File: config.mk
export PLATFORM = ihp-sg13g2
export DESIGN_NAME = debug_pipe_ctrl
export DESIGN_NICKNAME = d
export VERILOG_FILES = /design/src/rtl/debug_pipe_ctrl.sv
export SDC_FILE = /design/constraint.sdc
export NUM_CORES = 1
export LEC_CHECK = 0
export BUFFER_PORTS_ARGS = -buffer_cell sg13g2_buf_1
export CAP_MARGIN = 20
export CORE_AREA = 18 18 148 151
export CTS_CLUSTER_DIAMETER = 120
export DETAILED_ROUTE_END_ITERATION = 16
export DIE_AREA = 0 0 166 169
export GPL_TIMING_DRIVEN = 0
export PLACE_DENSITY = 0.74
export SLEW_MARGIN = 5
export SYNTH_ARGS = -nofsm -noshare
export SYNTH_HDL_FRONTEND = slang
export SYNTH_SLANG_ARGS = --single-unit
export TNS_END_PERCENT = 30
File: constraint.sdc
create_clock -name i_clk -period 2.1 [get_ports i_clk]
set_clock_uncertainty 0.1 [all_clocks]
set_input_delay 0.315 -clock i_clk [delete_from_list [all_inputs] [get_ports i_clk]]
set_output_delay 0.315 -clock i_clk [all_outputs]
set_load 0.03 [all_outputs]
File: src/rtl/debug_pipe_ctrl.sv
// Debug sequencer for the 5-stage pipeline. It runs, steps or halts the core
// from debug commands. While the core is stopped it scans the register file
// and then the cycle counter out over a valid/ready stream.
module debug_pipe_ctrl #(
  parameter int unsigned LEN     = 32,
  parameter int unsigned NB_REG  = 32,
  parameter int unsigned NB_ADDR = 5
) (
  input  logic               i_clk,
  input  logic               i_rst,
  input  logic               i_cmd_valid,
  input  logic [1:0]         i_cmd,
  output logic               o_cmd_ready,
  input  logic               i_halt_instr,
  output logic               o_pipe_en,
  output logic               o_dbg_sel,
  output logic [NB_ADDR-1:0] o_dbg_reg_addr,
  input  logic [LEN-1:0]     i_dbg_reg_data,
  output logic               o_data_valid,
  output logic [LEN-1:0]     o_data,
  input  logic               i_data_ready,
  output logic [LEN-1:0]     o_cycle_count,
  output logic               o_prog_done
);

  // One extra index bit lets NB_REG == 2**NB_ADDR reach the count slot without wrapping
  localparam int unsigned IDX_W = NB_ADDR + 1;

  localparam logic [1:0] CMD_HALT = 2'b00;
  localparam logic [1:0] CMD_RUN  = 2'b01;
  localparam logic [1:0] CMD_STEP = 2'b10;
  localparam logic [1:0] CMD_DUMP = 2'b11;

  typedef enum logic [1:0] {
    S_IDLE = 2'b00,
    S_RUN  = 2'b01,
    S_STEP = 2'b10,
    S_DUMP = 2'b11
  } state_t;

  state_t             r_state;
  state_t             w_next_state;
  logic [IDX_W-1:0]   r_idx;
  logic               r_last;
  logic               r_data_valid;
  logic [LEN-1:0]     r_data;
  logic [LEN-1:0]     r_cycle_count;
  logic               r_prog_done;

  logic               w_cmd_fire;
  logic               w_load;
  logic               w_last_acc;
  logic               w_dump_entry;

  assign w_cmd_fire   = i_cmd_valid && o_cmd_ready;
  assign w_load       = (r_state == S_DUMP) && !r_last && (!r_data_valid || i_data_ready);
  assign w_last_acc   = (r_state == S_DUMP) && r_last && r_data_valid && i_data_ready;
  assign w_dump_entry = (r_state != S_DUMP) && (w_next_state == S_DUMP);

  // State register
  always_ff @(posedge i_clk or posedge i_rst) begin
    if (i_rst) begin
      r_state <= S_IDLE;
    end else begin
      r_state <= w_next_state;
    end
  end

  // Next-state decode; a HALT opcode in RUN outranks any simultaneous command
  always_comb begin
    w_next_state = r_state;
    case (r_state)
      S_IDLE: begin
        if (w_cmd_fire) begin
          case (i_cmd)
            CMD_RUN:  w_next_state = r_prog_done ? S_IDLE : S_RUN;
            CMD_STEP: w_next_state = r_prog_done ? S_IDLE : S_STEP;
            CMD_DUMP: w_next_state = S_DUMP;
            default:  w_next_state = S_IDLE;
          endcase
        end
      end
      S_RUN: begin
        if (i_halt_instr) begin
          w_next_state = S_IDLE;
        end else if (w_cmd_fire && (i_cmd == CMD_HALT)) begin
          w_next_state = S_IDLE;
        end
      end
      S_STEP: begin
        w_next_state = S_IDLE;
      end
      S_DUMP: begin
        if (w_last_acc) begin
          w_next_state = S_IDLE;
        end
      end
      default: w_next_state = S_IDLE;
    endcase
  end

  // State-decoded control outputs
  always_comb begin
    o_cmd_ready    = 1'b0;
    o_pipe_en      = 1'b0;
    o_dbg_sel      = 1'b0;
    o_dbg_reg_addr = '0;
    case (r_state)
      S_IDLE: begin
        o_cmd_ready = 1'b1;
      end
      S_RUN: begin
        o_cmd_ready = 1'b1;
        o_pipe_en   = 1'b1;
      end
      S_STEP: begin
        o_pipe_en = 1'b1;
      end
      S_DUMP: begin
        o_dbg_sel      = 1'b1;
        o_dbg_reg_addr = r_idx[NB_ADDR-1:0];
      end
      default: ;
    endcase
  end

  // Saturating count of enabled cycles and sticky program-done flag
  always_ff @(posedge i_clk or posedge i_rst) begin
    if (i_rst) begin
      r_cycle_count <= '0;
      r_prog_done   <= 1'b0;
    end else begin
      if (o_pipe_en && (r_cycle_count != {LEN{1'b1}})) begin
        r_cycle_count <= r_cycle_count + LEN'(1);
      end
      if (o_pipe_en && i_halt_instr) begin
        r_prog_done <= 1'b1;
      end
    end
  end

  // Dump scanner: registers in order, then the cycle count, each held until taken
  always_ff @(posedge i_clk or posedge i_rst) begin
    if (i_rst) begin
      r_idx        <= '0;
      r_last       <= 1'b0;
      r_data_valid <= 1'b0;
      r_data       <= '0;
    end else if (w_dump_entry) begin
      r_idx  <= '0;
      r_last <= 1'b0;
    end else if (w_load) begin
      if (r_idx == IDX_W'(NB_REG)) begin
        r_data <= r_cycle_count;
        r_last <= 1'b1;
      end else begin
        r_data <= i_dbg_reg_data;
        r_idx  <= r_idx + IDX_W'(1);
      end
      r_data_valid <= 1'b1;
    end else if (w_last_acc) begin
      r_data_valid <= 1'b0;
      r_last       <= 1'b0;
    end
  end

  assign o_data_valid  = r_data_valid;
  assign o_data        = r_data;
  assign o_cycle_count = r_cycle_count;
  assign o_prog_done   = r_prog_done;

endmodule

# Yosys cells after proc, flatten, opt, wreduce, memory -nomap -nowiden
# Index checks and enable logic that the tools add are counted.
[totals]
register_bits = 75
in_bits = 39
output_inout_bits = 74
wordCells = 67
[op_classes]
n_addsub = 2
eq_ne = 12
n_mux = 21
bitwise = 1
reduce_logical = 24
[op_table]
columns = ["cell", "count"]
rows = [
  ["adder 32 x 1 -> 32 bit, second input constant", 1],
  ["two-way mux 32 bit", 1],
  ["!= test 32 bit, second input constant", 1],
  ["two-way mux 6 bit", 3],
  ["equality test 2 bit, second input constant", 5],
  ["logical AND 1 bit", 10],
  ["two-way mux 2 bit", 5],
  ["two-way mux 1 bit", 9],
  ["case mux 2 bit (4 select lines)", 1],
  ["AND reduction 2 bit", 4],
  ["adder 6 x 1 -> 6 bit, second input constant", 1],
  ["equality test 6 bit, second input constant", 1],
  ["case mux 2 bit (3 select lines)", 1],
  ["two-way mux 5 bit", 1],
  ["equality test 2 x 1 -> 1 bit, second input constant", 2],
  ["logical NOT 2 bit", 2],
  ["!= test 2 bit, second input constant", 2],
  ["nonzero test 2 bit", 2],
  ["OR reduction 2 bit", 2],
  ["!= test 3 x 1 -> 1 bit, second input constant", 1],
  ["nonzero test 3 bit", 1],
  ["logical NOT 1 bit", 2],
  ["logical OR 1 bit", 1],
  ["NOT 1 bit", 1],
]

# Depth between registers and ports, before layout
# Gate-level depths: netlist of run 1.
[depth]
depth_word = 12
ltp_mapped = 8
mapped_depth_nobuf = 5

# Worst setup path before layout of run 1
# No wires, ideal clock.
[synth_timing]
kind = "register to register"
start = "register r_state[1]"
end = "register r_cycle_count[8], in the netlist o_cycle_count[8]"
setup_ns = 0.127
t_arrival_ns = 1.296
required_time_ns = 1.873
path_slack_ns = 0.577
path_stages_with_launch = 7
path_buffers = 1
synth_period_minus_slack_ns = 1.523
path_cell_list = "dfrbpq_1 -> xor2_1 -> nand4_1 -> a21oi_2 -> buf_4 -> nand3_1 -> xnor2_1"
[synth_via]
elab_chain_cells = 4
elab_cells_between_ends = 5
cone_classes = "eq/ne (2); mux (1); reduce/logical (2)"
[synth_lines]
columns = ["item", "line_no", "text"]
rows = [
  ["start, declared", "41", "state_t r_state;"],
  ["start signal, assigned", "65", "r_state <= w_next_state;"],
  ["equality test 2 bit / equality test 2 x 1 -> 1 bit (equally long branches)", "108", "case (r_state)"],
  ["OR reduction 2 bit (no line) *", "-", ""],
  ["two-way mux 1 bit *", "108", ""],
  ["net o_pipe_en", "15", "output logic o_pipe_en,"],
  ["logical AND 1 bit *", "133", "if (o_pipe_en && (r_cycle_count != {LEN{1'b1}})) begin"],
  ["end signal, assigned", "134", "r_cycle_count <= r_cycle_count + LEN'(1);"],
  ["end, declared", "47", "logic [LEN-1:0] r_cycle_count;"],
]
# Mark *: on every way through the listed nets, which the timed path passes. The rest lies on a longest branch.
# A chain may end at the register's enable or synchronous reset.

# Worst setup path after layout of run 1
[layout_timing]
start = "register r_state[1]"
end = "register r_cycle_count[11], in the netlist o_cycle_count[11]"
[layout_via]
elab_chain_cells = 4
elab_cells_between_ends = 5
cone_classes = "eq/ne (2); mux (1); reduce/logical (2)"
[layout_lines]
columns = ["item", "line_no"]
rows = [
  ["equality test 2 bit / equality test 2 x 1 -> 1 bit (equally long branches)", "108"],
  ["OR reduction 2 bit (no line) *", "-"],
  ["two-way mux 1 bit *", "108"],
  ["logical AND 1 bit *", "133"],
]
# Every way passes the cells marked *; elsewhere a longest branch is shown, timed or not.

==> flow_metrics.py, run 1 <==
metrics = {
    "route": {
        "route.vias.total": 2908,
        "final_ant_viol_nets": 0,
        "number_of_drc_violations_after_detailed_routing_iteration_0": 115,
        "wire_per_inst_um": 28.7,
        "drc": 0,
        "vias_per_cell": 5.91,
        "route.final.wire_length_um": 14100,
        "drtPass1Iterations": 4,
    },
    "timing": {
        "finalSetupViolCount": 0,
        "drv_fanout": 1,
        "max_clock_freq_ghz": 0.559,
        "timing.final.crit_share": 0.852,
        "final-hold-violation-count": 0,
        "finalWorstPathRequiredPeriod_ps": 1790,
        "count_of_final_max_slew_check_failures": 0,
        "rsz0062_at_grt": "no",
        "max-slew-margin-rel": 0.865,
        "tightest_slew_ps": 338,
        "hold-worst-slack_ps": 81.8,
    },
    "setup_path": {
        "worst_setup_path_start_kind": "flip-flop",
        "slowest_cell_on_crit_path": "xor2_1",
        "rr_startpoint": "r_state[1]",
        "arrival_ps": 1900,
        "worst_r2r_endpoint": "o_cycle_count[11]",
        "worst_setup_path_type": "flip-flop to flip-flop",
        "critical_path.startpoint": "r_state[1]",
        "timing.critical_path.depth": 7,
        "reg2regPathDepth": 7,
        "rrSetupSlack_ps": 310,
        "critPathTopFamily": "XOR/XNOR gates",
        "cp_data_required_time_ps": 2210,
        "slowest_delay_ps": 330,
        "path_cells": "xor2_1 > nand4_1 > a21oi_2 > buf_4 > buf_1 > nand3_1 > xnor2_1",
        "cp.buffers_inverters": 2,
        "critPathCaptureType": "flip-flop",
        "crit_path_max_fanout": 8,
    },
    "floorplanning": {
        "io_pins": 113,
        "die_w_um": 166,
        "initial_utilization": 0.398,
        "floorplan.die.height_um": 169,
        "tapcell_count": 0,
        "placeableCoreArea_mm2": 0.0167,
        "rows": 34,
        "dieArea_mm2": 0.0281,
    },
    "clock_network": {
        "cts.reportedPaths.clkPinSlew_ps": 30,
        "clockBufferDepth": 2,
        "cts.htree.levels": 4,
        "ctsHoldBuffers": 0,
        "cts-buffers-inserted": 17,
        "clock-root-buffer": "buf_4",
        "post-cts-setup-buffers": 0,
        "clock_latency_ps": 330,
        "cts_tree": "built",
        "post_cts_resized": 0,
        "clock_sinks": 75,
    },
    "final_layout": {
        "num-fill-cells": 943,
        "layout.nets": 528,
        "seq_area_mm2": 0.00367,
        "finish.utilization": 0.483,
        "drive_above_1_share": 0.0488,
        "synthToLayoutAreaGrowth_pct": 21.3,
        "diodes": 0,
        "multi_input_comb_area_mm2": 0.00279,
    },
    "power": {
        "switchingPower_uw": 1080,
        "switching_share": 0.247,
        "p_clk_frac": 0.222,
        "cell_internal_pwr_uw": 3290,
        "share_comb_of_total_power": 0.188,
        "power.ir.vdd_worst_v": 0.00540,
        "reg_power_frac": 0.590,
        "p_leak_uw": 0.585,
        "pwr_density_cell_mw_per_mm2": 543,
    },
    "synthesis": {
        "yosys.area.top_type_share": 0.554,
        "synth_most_common_cell": "dfrbpq_1",
        "syn-instance-count": 333,
        "synthDominantAreaCellType": "dfrbpq_1",
        "synth_area_leaders": "dfrbpq_1 55%, mux2_1 15%, xnor2_1 4.4%, nor2_1 3.1%, a21oi_1 2.9%",
        "synthesis.area_mm2": 0.00663,
        "synth-seq-cells": 75,
        "ys_types": 29,
        "synth_nets": 372,
        "post_synth.cell_area_avg_um2": 19.9,
        "synth_top_flop_cell": "dfrbpq_1",
        "ys.warnings.count": 1,
        "ys_top_cells_by_count": "75 x dfrbpq_1, 54 x mux2_1, 28 x nor2_1",
        "synth-seq-area-share": 0.554,
    },
    "global_routing": {
        "grt_max_degree": 17,
        "busiest_layer": "Metal2",
        "global_route.usage.metal4": 0,
        "grt_pass1_wl_um": 22100,
        "grt_pass1_vias": 3188,
        "globalRoutemetal3Util": 0.120,
        "grt.metal2_usage": 0.166,
        "globalRouteTotalUtil": 0.0701,
        "grt_overflow_total": 0,
        "antenna_found_initial": 0,
    },
    "flow_run": {
        "maxCapViolations": 0,
    },
    "status": {
        "run_status": "complete, but fails checks",
        "failed_checks": "fanout limit",
    },
    "min_path": {
        "worst_hold_path.endpoint": "o_prog_done",
        "hold_path_startpoint": "i_halt_instr",
        "hold_path_class": "input pin to flip-flop",
        "whs_path_depth": 2,
    },
    "placement": {
        "hpwl_um": 11300,
        "gp_routability_congestion": 0.551,
        "port_buffers": 112,
    },
}
[power groups by stage]
stage | logic, uW | registers (uW) | clock network, uW
after floorplan | 244 | 2890 | 0
after global placement | 823 | 2590 | 0
after detailed placement | 842 | 2600 | 0
after CTS | 840 | 2580 | 989
after global routing | 890 | 2620 | 1050
final | 822 | 2580 | 969
[routing by layer]
| metal | wire (um) | vias up |
|---|---|---|
| Metal3 | 6870 | 21 |
| Metal5 | 0 | - |
| Metal2 | 7170 | 1349 |
| Metal4 | 66 | 0 |
| Metal1 | - | 1538 |
[layout make-up]
cell class                      instances  area share
Timing Repair Buffer                  137       0.124
Sequential cell                        75       0.457
Buffer                                 14      0.0140
Inverter                               11     0.00744
Clock inverter                          5     0.00338
Clock buffer                           17      0.0487
Multi-Input combinational cell        233       0.346
[registers in the layout, summed over array words and instances (netlist names)]
name,flops
r_last,1
o_data,32
r_idx,6
r_state,2
o_cycle_count,32
o_data_valid,1
o_prog_done,1
[cell usage in the layout, fill, tap and decap left out]
cell	synthesis	routed
a21oi_1	21	21
and3_1	3	3
and2_1	16	16
nand3b_1	4	4
nand2_1	19	19
xor2_1	7	7
and4_1	4	4
buf_4	1	2
a21oi_2	1	1
nor4_1	3	3
nor3_1	4	4
nand4_1	15	15
nor4_2	1	1
dfrbpq_1	75	75
and4_2	1	1
buf_2	2	2
a21o_1	1	1
buf_1	11	148
nor2_1	28	28
o21ai_1	6	6
mux2_1	54	54
inv_1	11	16
buf_8	0	16
or2_1	2	2
nor2b_1	1	1
nand3_1	16	16
xnor2_1	20	20
a22oi_1	2	2
nand2b_1	3	3
nor3_2	1	1
[per-stage QoR]
step / TNS (ps) / power [uW] / std cells / instance area (um^2) / worst slack [ps]
global placement: -27450 / 3420 / 445 / 7440 / -386
detailed placement: 0 / 3440 / 470 / 7630 / 296
finish: 0 / 4370 / 492 / 8050 / 311
global route: 0 / 4560 / 492 / 8050 / 151
floorplan: 0 / 3130 / 333 / 6630 / 173
CTS: 0 / 4410 / 492 / 8050 / 313
[logic make-up (layout without fill, tap and decap cells)]
logic type,Yosys count,after routing,share of synthesized area
buffers and inverters,25,184,0.0260
AO/OA/AOI/OAI,31,31,0.0443
multiplexers,54,54,0.148
flip-flops,75,75,0.554
AND/OR/NAND/NOR,121,121,0.169
XOR/XNOR,27,27,0.0591
[worst max-delay path by stage]
stage / to / slack (ps)
floorplan: o_cycle_count[0] / 170
global placement: o_data[23] / -390
detailed placement: o_data[16] / 300
CTS: o_cycle_count[11] / 310
global route: o_cycle_count[11] / 150
finish: o_cycle_count[11] / 310
Power figures use the tool's default switching activity.
==> run 2, diff against run 1 <==
--- a/config.mk
+++ b/config.mk
@@ -5,14 +5,14 @@
 export SDC_FILE = /design/constraint.sdc
 export NUM_CORES = 1
 export LEC_CHECK = 0
-export BUFFER_PORTS_ARGS = -buffer_cell sg13g2_buf_1
 export CAP_MARGIN = 20
 export CORE_AREA = 18 18 148 151
 export CTS_CLUSTER_DIAMETER = 120
 export DETAILED_ROUTE_END_ITERATION = 16
 export DIE_AREA = 0 0 166 169
+export DONT_BUFFER_PORTS = 1
 export GPL_TIMING_DRIVEN = 0
-export PLACE_DENSITY = 0.74
+export PLACE_DENSITY = 0.66
 export SLEW_MARGIN = 5
 export SYNTH_ARGS = -nofsm -noshare
 export SYNTH_HDL_FRONTEND = slang
==> flow_metrics.py, run 2 (synthesized netlist as in run 1, its figures left out) <==
metrics = {
    "global_routing": {
        "globalRouteTotalUtil": 0.0674,
        "antenna_found_initial": 0,
        "grt_overflow_total": 0,
        "grt_max_degree": 17,
        "grt_pass1_wl_um": 20600,
        "grt_pass1_vias": 2660,
    },
    "setup_path": {
        "slowest_cell_on_crit_path": "xor2_1",
        "worst_r2r_endpoint": "o_cycle_count[9]",
        "critPathCaptureType": "flip-flop",
        "reg2regPathDepth": 8,
        "crit_path_max_fanout": 8,
        "worst_setup_path_type": "flip-flop to flip-flop",
        "rrSetupSlack_ps": 210,
        "slowest_delay_ps": 490,
        "arrival_ps": 2000,
        "worst_setup_path_start_kind": "flip-flop",
        "cp_data_required_time_ps": 2210,
        "rr_startpoint": "r_state[0]",
        "path_cells": "xor2_1 > nand4_1 > buf_2 > a21oi_2 > buf_4 > buf_1 > nand3_1 > xnor2_1",
    },
    "timing": {
        "drv_fanout": 1,
        "finalWorstPathRequiredPeriod_ps": 1890,
        "count_of_final_max_slew_check_failures": 0,
        "max_clock_freq_ghz": 0.530,
        "rsz0062_at_grt": "no",
        "final-hold-violation-count": 0,
        "tightest_slew_ps": 575,
        "timing.final.crit_share": 0.898,
        "max-slew-margin-rel": 0.771,
        "hold-worst-slack_ps": 27.1,
        "finalSetupViolCount": 0,
    },
    "power": {
        "switchingPower_uw": 1030,
        "power.total_uw": 4210,
        "pwr_density_cell_mw_per_mm2": 580,
        "share_comb_of_total_power": 0.070,
        "cell_internal_pwr_uw": 3180,
        "p_leak_uw": 0.627,
        "switching_share": 0.245,
        "power.ir.vdd_worst_v": 0.00541,
        "reg_power_frac": 0.700,
        "p_clk_frac": 0.229,
    },
    "floorplanning": {
        "initial_utilization": 0.398,
        "rows": 34,
        "io_pins": 113,
        "die_w_um": 166,
        "tapcell_count": 0,
        "placeableCoreArea_mm2": 0.0167,
        "dieArea_mm2": 0.0281,
        "floorplan.die.height_um": 169,
    },
    "placement": {
        "port_buffers": 0,
        "gp_routability_congestion": 0.520,
        "hpwl_um": 11000,
        "placed_cells_incl_taps": 355,
    },
    "route": {
        "route.metal4.wl_um": 225,
        "route.vias.total": 2516,
        "wire_per_inst_um": 36.3,
        "wirelength_metal2_um": 7400,
        "final_ant_viol_nets": 0,
        "vias_per_cell": 6.60,
        "wl_metal3_um": 6190,
        "route.final.wire_length_um": 13800,
        "number_of_drc_violations_after_detailed_routing_iteration_0": 129,
        "drtPass1Iterations": 4,
        "drc": 0,
    },
    "final_layout": {
        "most-common-layout-cells": "75 x dfrbpq_1, 54 x mux2_1, 34 x buf_1",
        "stdcell_count": 381,
        "final_common_cell": "dfrbpq_1",
        "drive_above_1_share": 0.0656,
        "diodes": 0,
        "layout.nets": 417,
        "synthToLayoutAreaGrowth_pct": 9.47,
        "finish.utilization": 0.436,
    },
    "clock_network": {
        "post_cts_resized": 0,
        "clock_latency_ps": 340,
        "clock-root-buffer": "buf_4",
        "clock_sinks": 75,
        "cts.htree.levels": 4,
        "clockBufferDepth": 2,
        "cts_tree": "built",
        "cts.reportedPaths.clkPinSlew_ps": 30,
        "cts-buffers-inserted": 17,
    },
    "min_path": {
        "whs_path_depth": 2,
        "worst_hold_path.endpoint": "r_state[1]",
        "hold_path_class": "input pin to flip-flop",
        "hold_path_startpoint": "i_cmd[0]",
    },
    "flow_run": {
        "maxCapViolations": 0,
    },
    "status": {
        "failed_checks": "fanout limit",
        "run_status": "complete, but fails checks",
    },
}
[run 2: final cells by class]
cell class	count	area, um^2
buffer	14	112
clock buffer	17	392
clock inverter	5	27.2
fill	975	9400
inverter	11	59.9
multi-input combinational	233	2790
sequential	75	3670
timing repair buffer	26	209
[run 2: repair_timing]
action                                  4_1_cts  5_1_grt
hold buffers                                  1        1
hold endpoints to repair                      1        1
endpoints found under the setup margin        0        6
setup buffers                                 0        2
[run 2: power by group through the flow]
stage	Clock, uW	Sequential, uW	Combinational (uW)
final	965	2950	297
after CTS	984	2970	299
after floorplan	0	2890	244
after global routing	1040	3000	334
after global placement	0	2990	271
after detailed placement	0	2990	300
[run 2: worst max-delay path by stage]
stage                from          endpoint  slack [ps]  cells after the start
5_1_grt        r_state[0]  o_cycle_count[9]          40                      8
2_1_floorplan       i_rst  o_cycle_count[0]         170                      1
6_report       r_state[0]  o_cycle_count[9]         210                      8
4_1_cts        r_state[0]  o_cycle_count[9]          50                      7
3_3_place_gp        i_rst        o_data[24]        -320                      1
3_5_place_dp   r_state[1]  o_cycle_count[9]          60                      7
[run 2: stage by stage]
stage | worst slack [ps] | cell area [um^2] | setup TNS (ps)
floorplan | 173 | 6630 | 0
global placement | -323 | 6630 | -23060
detailed placement | 59.8 | 6790 | 0
CTS | 50.3 | 7230 | 0
global route | 40.1 | 7260 | 0
finish | 214 | 7260 | 0
[run 2: routing by layer]
metal / up-vias / part of all wire / track usage
Metal1: 1314 / - / -
Metal2: 1170 / 0.54 / 0.168
Metal3: 32 / 0.45 / 0.109
Metal4: 0 / 0.016 / 0
Metal5: - / 0 / 0
[run 2: critical path: cells and delay by family, from the launching register on]
| kind | cells | cell delay (ps) |
|---|---|---|
| and+or+nand+nor | 2 | 340 |
| xor gates and xnor gates | 2 | 600 |
| AOI/OAI and AO/OA | 1 | 90 |
| DFF | 1 | 220 |
| buffers and inverters | 3 | 410 |
==> run 3, diff against run 2 <==
--- a/config.mk
+++ b/config.mk
@@ -11,7 +11,6 @@
 export DETAILED_ROUTE_END_ITERATION = 16
 export DIE_AREA = 0 0 166 169
 export DONT_BUFFER_PORTS = 1
-export GPL_TIMING_DRIVEN = 0
 export PLACE_DENSITY = 0.66
 export SLEW_MARGIN = 5
 export SYNTH_ARGS = -nofsm -noshare
==> constraint.sdc (replaced) <==
create_clock -name i_clk -period 2.1 [get_ports i_clk]
set_clock_uncertainty 0.1 [all_clocks]
set_input_delay 0.315 -clock i_clk [delete_from_list [all_inputs] [get_ports i_clk]]
set_output_delay 0.315 -clock i_clk [all_outputs]
set_load 0.02 [all_outputs]
==> flow_metrics.py, run 3 (synthesized netlist as in run 1, its figures left out) <==
metrics = {
    "timing": {
        "hold-worst-slack_ps": 28.9,
        "max-slew-margin-rel": 0.848,
        "fin_tns_setup_ps": 0,
        "final-hold-violation-count": 0,
        "finalWorstPathRequiredPeriod_ps": 1670,
        "finalSetupViolCount": 0,
        "max_clock_freq_ghz": 0.600,
        "drv_fanout": 1,
        "fin_ws_ps": 433,
        "count_of_final_max_slew_check_failures": 0,
        "tightest_slew_ps": 380,
        "timing.final.crit_share": 0.794,
        "rsz0062_at_grt": "no",
    },
    "clock_network": {
        "post-cts-setup-buffers": 0,
        "clock_sinks": 75,
        "clock-root-buffer": "buf_4",
        "post_cts_resized": 0,
        "ctsHoldBuffers": 1,
        "clockBufferDepth": 2,
        "cts-buffers-inserted": 17,
        "cts.reportedPaths.clkPinSlew_ps": 30,
        "cts_tree": "built",
        "cts.htree.levels": 4,
        "clock_latency_ps": 330,
    },
    "route": {
        "drc": 0,
        "number_of_drc_violations_after_detailed_routing_iteration_0": 135,
        "wl_metal3_um": 6040,
        "route.metal4.wl_um": 60,
        "drtPass1Iterations": 4,
        "wire_per_inst_um": 35.5,
        "route.final.wire_length_um": 13200,
        "wirelength_metal2_um": 7150,
        "route.vias.total": 2460,
        "vias_per_cell": 6.60,
        "final_ant_viol_nets": 0,
    },
    "final_layout": {
        "stdcell_count": 373,
        "finish.utilization": 0.433,
        "diodes": 0,
        "most-common-layout-cells": "75 x dfrbpq_1, 54 x mux2_1, 28 x nor2_1",
        "drive_above_1_share": 0.0697,
        "synthToLayoutAreaGrowth_pct": 8.78,
        "layout.nets": 409,
        "final_common_cell": "dfrbpq_1",
    },
    "global_routing": {
        "antenna_found_initial": 0,
        "globalRouteTotalUtil": 0.0657,
        "grt_overflow_total": 0,
        "grt_max_degree": 17,
        "grt_pass1_vias": 2652,
        "grt_pass1_wl_um": 20000,
    },
    "power": {
        "share_comb_of_total_power": 0.072,
        "cell_internal_pwr_uw": 3180,
        "switchingPower_uw": 901,
        "power.ir.vdd_worst_v": 0.00467,
        "reg_power_frac": 0.693,
        "p_clk_frac": 0.235,
        "pwr_density_cell_mw_per_mm2": 566,
        "p_leak_uw": 0.622,
        "switching_share": 0.221,
    },
    "setup_path": {
        "critPathCaptureType": "primary output",
        "worst_setup_path_type": "flip-flop to primary output",
        "cp_data_required_time_ps": 1680,
        "arrival_ps": 1250,
        "crit_path_max_fanout": 7,
        "worst_setup_path_start_kind": "flip-flop",
    },
    "placement": {
        "placed_cells_incl_taps": 349,
        "gp_routability_congestion": 0.529,
        "preCtsSetupSlack_ps": 498,
        "port_buffers": 0,
        "hpwl_um": 10600,
    },
    "status": {
        "run_status": "complete, but fails checks",
        "failed_checks": "fanout limit",
    },
    "floorplanning": {
        "dieArea_mm2": 0.0281,
        "die_w_um": 166,
        "rows": 34,
        "tapcell_count": 0,
        "floorplan.die.height_um": 169,
        "placeableCoreArea_mm2": 0.0167,
        "io_pins": 113,
        "initial_utilization": 0.398,
    },
    "min_path": {
        "hold_path_class": "input pin to flip-flop",
    },
    "flow_run": {
        "maxCapViolations": 0,
    },
}
[run 3: cell count changes in the layout (fill, tap and decap cells not counted), sizes merged]
| cell | previous run | this run |
|---|---|---|
| buf | 55 | 47 |
[run 3: final cells by class]
type | instances | area, um^2
Fill cell | 1013 | 9440
Sequential cell | 75 | 3670
Multi-Input combinational cell | 233 | 2790
Clock buffer | 17 | 392
Timing Repair Buffer | 32 | 276
Inverter | 11 | 59.9
Clock inverter | 5 | 27.2
[run 3: final timing paths]
path                       cells past startpoint                 to  slack [ps]          startpoint
setup / recovery                               3  o_dbg_reg_addr[3]         430          r_state[1]
hold / removal                                 2         o_data[16]          30  i_dbg_reg_data[16]
setup reg to reg                               6  o_cycle_count[10]         490    o_cycle_count[3]
hold reg to reg                                1           r_idx[4]         230            r_idx[4]
max in group asynchronous                      3         o_data[31]        1320               i_rst
min in group asynchronous                      2  o_cycle_count[16]         260               i_rst
[run 3: critical path, stage by stage, from the launching register on]
cell and delay, ps:
dfrbpq_1 220, inv_1 130, nor2_1 330, and2_1 240
[run 3: metrics by stage]
stage	power (uW)	cell area [um^2]
after global placement	3140	6760
after detailed placement	3160	6760
after CTS	4130	7200
after global routing	4250	7210
final	4080	7210
after floorplan	3010	6630
[run 3: layer usage]
| metal | part of all wire | track usage |
|---|---|---|
| Metal5 | 0 | 0 |
| Metal4 | 0.0045 | 0 |
| Metal3 | 0.46 | 0.107 |
| Metal2 | 0.54 | 0.163 |
[run 3: power groups by stage]
stage / Sequential, uW / Combinational, uW / Clock (uW)
floorplan: 2770 / 243 / 0
global placement: 2860 / 282 / 0
finish: 2830 / 293 / 960
detailed placement: 2860 / 297 / 0
global route: 2870 / 333 / 1050
CTS: 2840 / 296 / 989
